`src/rtl/perceptron_result_packer.sv`:
```
// Packs 1-bit perceptron decisions LSB-first into PACK-bit words with flush and a saturating ones counter.
// Optional parity output is enabled with `define PERCEPTRON_PACK_PARITY_EN.
module perceptron_result_packer #(
    parameter int unsigned PACK  = 8,
    parameter int unsigned CNT_W = 16
) (
    input  logic                       clk,
    input  logic                       reset,
    input  logic                       val_i,
    output logic                       rdy_o,
    input  logic                       Y_i,
    input  logic                       flush_i,
    output logic                       val_o,
    input  logic                       rdy_i,
    output logic [PACK-1:0]            word_o,
    output logic [$clog2(PACK+1)-1:0]  len_o,
    output logic [CNT_W-1:0]           ones_cnt_o,
    output logic                       ovf_o
`ifdef PERCEPTRON_PACK_PARITY_EN
    ,
    output logic                       parity_o
`endif
);
    localparam int unsigned LW = $clog2(PACK+1);

    typedef enum logic [1:0] {S_FILL, S_STALL, S_FLUSH} state_t;

    state_t            state_q, state_d;
    logic [PACK-1:0]   sr_q, sr_d, sr_acc;
    logic [LW-1:0]     n_q, n_d, n_acc;
    logic              val_o_q, val_o_d;
    logic [PACK-1:0]   word_q, word_d, load_word;
    logic [LW-1:0]     len_q, len_d, load_len;
    logic [CNT_W-1:0]  cnt_q, cnt_d;
    logic              ovf_q, ovf_d;
    logic              accept, slot_free, load;
`ifdef PERCEPTRON_PACK_PARITY_EN
    logic              par_q, par_d;
`endif

    // Held low during reset so upstream never sees a ready it cannot use.
    assign rdy_o     = reset && (state_q == S_FILL);
    assign accept    = val_i & rdy_o;
    assign slot_free = !val_o_q | rdy_i;

    always_comb begin
        sr_acc = sr_q;
        for (int unsigned i = 0; i < PACK; i++) begin
            if (accept && (n_q == LW'(i))) sr_acc[i] = Y_i;
        end
        n_acc = n_q + LW'(accept);

        state_d   = state_q;
        sr_d      = sr_q;
        n_d       = n_q;
        val_o_d   = val_o_q & ~rdy_i;
        word_d    = word_q;
        len_d     = len_q;
        load      = 1'b0;
        load_word = '0;
        load_len  = '0;

        unique case (state_q)
            S_FILL: begin
                // Word completion takes priority, which absorbs a coincident flush.
                if (accept && (n_q == LW'(PACK-1))) begin
                    if (slot_free) begin
                        load      = 1'b1;
                        load_word = sr_acc;
                        load_len  = LW'(PACK);
                    end else begin
                        sr_d    = sr_acc;
                        n_d     = n_acc;
                        state_d = S_STALL;
                    end
                end else if (flush_i && (n_acc != '0)) begin
                    if (slot_free) begin
                        load      = 1'b1;
                        load_word = sr_acc;
                        load_len  = n_acc;
                    end else begin
                        sr_d    = sr_acc;
                        n_d     = n_acc;
                        state_d = S_FLUSH;
                    end
                end else begin
                    sr_d = sr_acc;
                    n_d  = n_acc;
                end
            end
            S_STALL: begin
                if (slot_free) begin
                    load      = 1'b1;
                    load_word = sr_q;
                    load_len  = LW'(PACK);
                    state_d   = S_FILL;
                end
            end
            S_FLUSH: begin
                if (slot_free) begin
                    load      = 1'b1;
                    load_word = sr_q;
                    load_len  = n_q;
                    state_d   = S_FILL;
                end
            end
            default: state_d = S_FILL;
        endcase

        // Clearing sr on every load keeps the upper bits of partial words zero.
        if (load) begin
            val_o_d = 1'b1;
            word_d  = load_word;
            len_d   = load_len;
            sr_d    = '0;
            n_d     = '0;
        end
    end

    always_comb begin
        cnt_d = cnt_q;
        ovf_d = ovf_q;
        if (accept && Y_i) begin
            if (cnt_q == '1) ovf_d = 1'b1;
            else             cnt_d = cnt_q + CNT_W'(1);
        end
    end

`ifdef PERCEPTRON_PACK_PARITY_EN
    always_comb begin
        par_d = par_q;
        if (load) par_d = ^load_word;
    end

    always_ff @(posedge clk or negedge reset) begin
        if (!reset) par_q <= 1'b0;
        else        par_q <= par_d;
    end

    assign parity_o = par_q;
`endif

    always_ff @(posedge clk or negedge reset) begin
        if (!reset) begin
            state_q <= S_FILL;
            sr_q    <= '0;
            n_q     <= '0;
            val_o_q <= 1'b0;
            word_q  <= '0;
            len_q   <= '0;
            cnt_q   <= '0;
            ovf_q   <= 1'b0;
        end else begin
            state_q <= state_d;
            sr_q    <= sr_d;
            n_q     <= n_d;
            val_o_q <= val_o_d;
            word_q  <= word_d;
            len_q   <= len_d;
            cnt_q   <= cnt_d;
            ovf_q   <= ovf_d;
        end
    end

    assign val_o      = val_o_q;
    assign word_o     = word_q;
    assign len_o      = len_q;
    assign ones_cnt_o = cnt_q;
    assign ovf_o      = ovf_q;

endmodule

```
`config.mk`:
```
export PLATFORM = ihp-sg13g2
export DESIGN_NAME = perceptron_result_packer
export DESIGN_NICKNAME = d
export VERILOG_FILES = /design/src/rtl/perceptron_result_packer.sv
export SDC_FILE = /design/constraint.sdc
export NUM_CORES = 1
export LEC_CHECK = 0
export BUFFER_PORTS_ARGS = -buffer_cell sg13g2_buf_4
export CORE_ASPECT_RATIO = 1.25
export CORE_UTILIZATION = 40
export DETAILED_ROUTE_END_ITERATION = 10
export MAX_ROUTING_LAYER = Metal4
export PLACE_DENSITY = 0.57
export SLEW_MARGIN = 20
export SYNTH_ARGS = -nofsm -noshare
export SYNTH_HDL_FRONTEND = slang
export SYNTH_SLANG_ARGS = --single-unit
```
`constraint.sdc`:
```
create_clock -name clk -period 1.4 [get_ports clk]
set_input_delay 0.14 -clock clk [delete_from_list [all_inputs] [get_ports clk]]
set_output_delay 0.14 -clock clk [all_outputs]
set_load 0.005 [all_outputs]
```
==> summary.txt, run 1 <==
STA
  – Setup Total Neg Slack: 0 ps
  – Hold Violations, Final: 0
  – Slew HR: 86.16%
  – Setup slack after layout: 45.19 ps
  – Max-fanout violation count: 0
  – Fin crit share: 96.77%
  – Max Fclk: 0.7381 GHz
  – Fin crit period: 1355 ps
  – Fin Clk Skew: 9.149 ps
  – Slew Viols, Final: 0
  – Finish-stage setup viols: 0
  – RSZ-0062 raised after global routing: true
  – Worst-Margin Slew: 347.0 ps

Floorplan
  – Die Area: 0.01970 mm2
  – Num rows: 30
  – Die height: 152.6 um
  – Core ar.: 0.01061 mm2
  – Initial Util: 41.69%
  – I/O pins: 37
  – Horiz. Die Dim: 129.1 um
  – Tap cells: 0

Worst setup path
  – Required time worst endpoint: 1510 ps
  – Delay-heaviest family, CP: simple AND/OR/NAND/NOR gates
  – Max incr delay on CP: 320 ps
  – Crit-path most repeated cell: nand3_1
  – Cells along the critical path: and4_1 > nand3_1 > nor4_1 > nand3_1 > xnor2_1
  – Crit path kind: register to register
  – Crit. End Element: register
  – Element type at the critical path start: register
  – R2R Setup Slk: 50 ps
  – CP max stage cell: nor4_1
  – Worst Path Arrival: 1470 ps
  – Buf/Inv on CP: 0
  – CP max FO: 5

Cells and area
  – Commonest cells after routing, fill and taps aside: buf_4 (48), dfrbpq_1 (41), buf_1 (32)
  – Ratio of cells with drive above 1 in the final layout: 19.26%
  – Filler cell count: 657
  – Final design instance area without fill: 0.005360 mm2
  – Commonest non-fill, non-tap cell in the layout: buf_4
  – Area growth, synth to finish: 21.12%
  – Antenna Cells: 0
  – Final net count: 357

Global route
  – Most Used Layer, Global Route: Metal2
  – Maximum number of pins on one net before global-route repair: 9
  – GRT Metal4 Usage: 0.2295%
  – Vias in the first global route: 2278
  – First-pass GRT wire length: 14.53 mm
  – Remaining Overflow, GRT: 0
  – Total GRT Usage: 9.202%
  – GR Util Metal3: 10.13%
  – Antenna violations before repair: 0
  – Metal2 Track Usage GR: 17.03%

Logic synthesis
  – Xor/xnor cell area share of the yosys netlist: 3.936%
  – Post-synth cell types: 33
  – Largest area contributor in the netlist: dfrbpq_1
  – Synth Instances: 269
  – Synth top area share: 48.71%
  – YS warnings: 1
  – Compound-cell area share of the yosys netlist: 13.12%
  – Register bit total from synthesis: 44
  – Sequential-to-total area share from yosys stat: 48.71%
  – Cell area after synthesis: 0.004425 mm2
  – Synthesized Nets: 275
  – Syn Area/Cell: 16.45 um2
  – Mux contribution to synthesized area: 3.280%
  – Top cells by area, synth: dfrbpq_1 (49%), nand3_1 (4.9%), o21ai_1 (4.9%), nand2_1 (4.6%), a21o_1 (3.7%)
  – Post-synthesis simple-gate area fraction: 27.02%
  – Main combinational cell family by area after synthesis: simple AND/OR/NAND/NOR gates

Placed design
  – GPL Wtd Cong: 0.5837
  – Setup WS pre-CTS: 19.76 ps
  – Port bufs: 36
  – DP Area: 0.005140 mm2
  – Dpl hpwl: 7.081 mm

Clock network
  – # hold bufs at CTS: 0
  – Root buffer cell: buf_4
  – H-tree levels: 3
  – Worst-Skew Late Latency: 230 ps
  – Cts bufs inserted: 9
  – Clock-pin transition on the worst setup and hold timing paths: 40 ps
  – Max clock buf depth: 2
  – CTS sink cnt: 44
  – TritonCTS clock tree: done

Drt
  – DRC: 0
  – Post-Route WL: 9.206 mm
  – DRT iter0 DRCs: 158
  – Number of vias per cell: 6.380
  – Wire per inst: 26.08 um
  – Via count: 2252
  – Final ANT Viol Nets: 0
  – Pre-Repair DR Iteration Count: 4

Power
  – Pwr Density: 709.2 mW/mm2
  – Leak: 351.4 nW
  – Total power: 3.801 mW
  – Peak VDD IR: 8346 uV

Flow run
  – # Max-Cap Violations: 0

Hold path
  – Hold Path Class: primary input to asynchronous set/reset pin

Outcome
  – Status: completed
Yosys cell counts:
| master | n |
|---|---|
| dfrbpq_1 | 44 |
| nand2_1 | 28 |
| nand3_1 | 24 |
| o21ai_1 | 24 |
| inv_1 | 14 |
| nor2_1 | 14 |
| a21o_1 | 13 |
| a21oi_1 | 11 |
| nand2b_1 | 10 |
| and2_1 | 9 |
| mux2_1 | 8 |
| nand4_1 | 8 |
| xnor2_1 | 8 |
| nor3_1 | 6 |
| nor4_1 | 6 |
| a22oi_1 | 5 |
| buf_1 | 5 |
| xor2_1 | 4 |
| a221oi_1 | 3 |
| and3_1 | 3 |
| nor2b_1 | 3 |
| nor4_2 | 3 |
| and4_1 | 2 |
| buf_8 | 2 |
| nor2_2 | 2 |
| or2_1 | 2 |
| or3_1 | 2 |
| and4_2 | 1 |
| buf_4 | 1 |
| nand2_2 | 1 |
| nand3b_1 | 1 |
| or3_2 | 1 |
| or4_1 | 1 |
final timing paths:
path	startpoint	end	cells after the start
min in group clk	Y_i	ones_cnt_o[5]	3
hold / removal	reset	word_o[6]	1
max in group asynchronous	reset	word_o[3]	5
setup reg to reg	ones_cnt_o[1]	ones_cnt_o[13]	5
setup / recovery	ones_cnt_o[1]	ones_cnt_o[13]	5
hold reg to reg	ovf_o	ovf_o	1
cells by family (layout without fill, tap and decap cells):
| family | Yosys count | count (layout) |
|---|---|---|
| muxes | 8 | 8 |
| AOI/OAI and AO/OA | 56 | 56 |
| DFF | 44 | 44 |
| buffers and inverters | 22 | 106 |
| and+or+nand+nor | 127 | 127 |
| xor gates and xnor gates | 12 | 12 |
timing repair:
action,CTS,global route
setup buffers,0,5
endpoints found under the setup margin,0,24
resized for setup,0,8
registers in the layout, indices dropped and copies added, names as in the netlist:
register,count
len_o,4
n_q,4
ones_cnt_o,16
ovf_o,1
sr_q,8
state_q,2
val_o,1
word_o,8
worst register-to-register path: cells and delay by family (launching register included):
family                    cells  stage delay, ps
and+or+nand+nor               4             890
DFF                           1             230
xor gates and xnor gates      1             110
final cells by class:
type	count	area, um2	area share [%]
flip-flops and latches	44	2161	40.32
multi-input cells	203	2099	39.17
repair buffers	79	870.9	16.25
clock buffers	9	130.6	2.437
inverters	14	76.20	1.422
clock inverters	4	21.77	0.4062
metrics by stage:
stage | std cells | util (%) | hold slack [ps]
finish | 353 | 50.50 | 123.2
detailed placement | 335 | 48.43 | 280.6
CTS | 348 | 49.86 | 112.7
global placement | 335 | 48.43 | 275.5
floorplan | 269 | - | 237.0
global route | 353 | 50.50 | 95.91
routing by layer:
layer	routed length, um	vias to the layer above	part of all wire (%)
Metal5	0	-	0
Metal4	640	0	7.0
Metal3	3932	81	43
Metal2	4633	1018	50
Metal1	-	1153	-
power by group:
group          switching [mW]  internal (mW)  total [mW]
clock network           0.294          0.245       0.539
registers               0.136           2.05        2.19
logic                   0.556          0.519        1.08
total                   0.986           2.82        3.80
Power figures use the tool's default switching activity.
==> inputs of run 2 (changes only) <==
--- a/config.mk
+++ b/config.mk
@@ -7,10 +7,11 @@
 export LEC_CHECK = 0
 export BUFFER_PORTS_ARGS = -buffer_cell sg13g2_buf_4
 export CORE_ASPECT_RATIO = 1.25
-export CORE_UTILIZATION = 40
+export CORE_UTILIZATION = 59
+export CTS_BUF_LIST = sg13g2_buf_4
 export DETAILED_ROUTE_END_ITERATION = 10
 export MAX_ROUTING_LAYER = Metal4
-export PLACE_DENSITY = 0.57
+export PLACE_DENSITY = 0.81
 export SLEW_MARGIN = 20
 export SYNTH_ARGS = -nofsm -noshare
 export SYNTH_HDL_FRONTEND = slang
==> run 2 against run 1 <==
Sequential share of layout area hardly changed. Worst hold slack worse by 9.0 ps. Core utilization is 23 points higher. Worst setup slack worse by 27 ps. Sequential power hardly changed. Critical path depth is 1 higher. Total power is 0.53% lower. Fmax is 1.9% lower. Critical path type unchanged. Largest power group unchanged.
==> summary.txt, run 2 (same netlist as run 1, synthesis figures left out) <==
Outcome
  – Status: completed

Flow run
  – # Max-Cap Violations: 0

Placed design
  – GPL Wtd Cong: 0.5625
  – Dpl hpwl: 6.586 mm
  – Port bufs: 36
  – Setup WS pre-CTS: 26.18 ps

Cells and area
  – Multi-input combinational cell area: 0.002126 mm2
  – Antenna Cells: 0
  – Ratio of cells with drive above 1 in the final layout: 18.57%
  – Area growth, synth to finish: 20.66%
  – Filler cell count: 335
  – Register area: 0.002156 mm2
  – Commonest cells after routing, fill and taps aside: buf_4 (46), dfrbpq_1 (44), buf_1 (34)
  – Max reg flops: 16
  – Final net count: 354
  – Commonest non-fill, non-tap cell in the layout: buf_4

Global route
  – Vias in the first global route: 2180
  – First-pass GRT wire length: 13.63 mm
  – Maximum number of pins on one net before global-route repair: 9
  – Total GRT Usage: 11.39%
  – Antenna violations before repair: 0
  – Remaining Overflow, GRT: 0

Drt
  – Via count: 2325
  – DRC: 0
  – Pre-Repair DR Iteration Count: 4
  – DRT iter0 DRCs: 210
  – Number of vias per cell: 6.643
  – Final ANT Viol Nets: 0
  – Wire per inst: 24.76 um
  – Post-Route WL: 8.666 mm

Floorplan
  – Die Area: 0.01483 mm2
  – Initial Util: 60.98%
  – I/O pins: 37
  – Num rows: 25
  – Tap cells: 0
  – Horiz. Die Dim: 112.5 um
  – Die height: 131.8 um
  – Core ar.: 0.007258 mm2

STA
  – Fin Clk Skew: 9.559 ps
  – Finish-stage setup viols: 0
  – Fin crit period: 1382 ps
  – Setup Total Neg Slack: 0 ps
  – Worst-Margin Slew: 248.1 ps
  – RSZ-0062 raised after global routing: true
  – Max Fclk: 0.7238 GHz
  – Fin crit share: 98.68%
  – Setup slack after layout: 18.49 ps
  – Max-fanout violation count: 0
  – Slew HR: 90.11%
  – Slew Viols, Final: 0
  – Hold Violations, Final: 0

Worst setup path
  – Crit path kind: register to register
  – Required time worst endpoint: 1510 ps
  – R2R Setup Slk: 20 ps
  – Reg2reg end: n_q[1]
  – Crit. End Element: register
  – Reg2reg start: state_q[1]
  – Element type at the critical path start: register
  – FF-to-FF path depth: 6
  – CP max FO: 8
  – Worst Path Arrival: 1500 ps

Clock network
  – # hold bufs at CTS: 0
  – Clock-pin transition on the worst setup and hold timing paths: 50 ps
  – CTS sink cnt: 44
  – Worst-Skew Late Latency: 230 ps
  – Cts bufs inserted: 9
  – Root buffer cell: buf_4
  – Max clock buf depth: 2
  – TritonCTS clock tree: done
  – H-tree levels: 3

Power
  – Leak: 152.4 nW
  – Total power: 3.781 mW
  – Pwr Density: 708.1 mW/mm2
  – Peak VDD IR: 8339 uV

Hold path
  – Hold Path Class: primary input to asynchronous set/reset pin
[run 2: changes by cell type in the layout (fill, tap and decap cells not counted), moves of 2 or more]
cell and change:
buf_2 -3, buf_4 -2, dfrbpq_2 -3, buf_1 +2
dfrbpq_1 +3
[run 2: metrics by stage]
| stage | utilization, % | hold slack, ps | cell area (um2) | instances |
|---|---|---|---|---|
| after floorplan | - | 237.0 | 4425 | 269 |
| after global placement | 70.30 | 274.7 | 5102 | 331 |
| after detailed placement | 70.30 | 282.4 | 5102 | 331 |
| after CTS | 72.40 | 113.6 | 5255 | 344 |
| after global routing | 73.58 | 96.50 | 5340 | 350 |
| final | 73.58 | 114.3 | 5340 | 350 |
[run 2: worst max path at each step]
| stage | from | endpoint | slack, ps | cells past startpoint |
|---|---|---|---|---|
| after floorplan | n_q[1] | len_o[0] | 150 | 7 |
| after global placement | state_q[1] | sr_q[3] | 30 | 6 |
| after detailed placement | ones_cnt_o[1] | ones_cnt_o[13] | 30 | 5 |
| after CTS | ones_cnt_o[1] | ones_cnt_o[13] | 2 | 5 |
| after global routing | state_q[1] | n_q[1] | -50 | 6 |
| final | state_q[1] | n_q[1] | 20 | 6 |
[run 2: final cells by class]
type / instances / share of cell area, %
repair buffers: 76 / 15.53
multi-input cells: 203 / 39.82
clock inverters: 4 / 0.4077
inverters: 14 / 1.427
flip-flops and latches: 44 / 40.37
clock buffers: 9 / 2.446
[run 2: worst max-delay path, cell delays in order (launching register included)]
cell and delay [ps]:
dfrbpq_1 260, or2_2 200, buf_2 130, o21ai_1 200, nand4_1 190, a221oi_1 170
a21o_1 110
[run 2: report_power, final]
group          internal (mW)  total, mW  switching (mW)
clock                  0.245      0.534           0.289
sequential              2.05       2.19           0.149
combinational          0.507       1.05           0.545
total                   2.80       3.78           0.983
[run 2: timing repair]
item / 4_1_cts / 5_1_grt
setup buffers: 0 / 6
resized for setup: 0 / 8
setup endpoints to repair: 0 / 19
[run 2: per-layer routing]
metal	vias up	track usage [%]	wire [um]
Metal3	101	11.75	3478
Metal4	0	0.2532	558
Metal5	-	-	0
Metal1	1153	-	-
Metal2	1071	22.06	4629
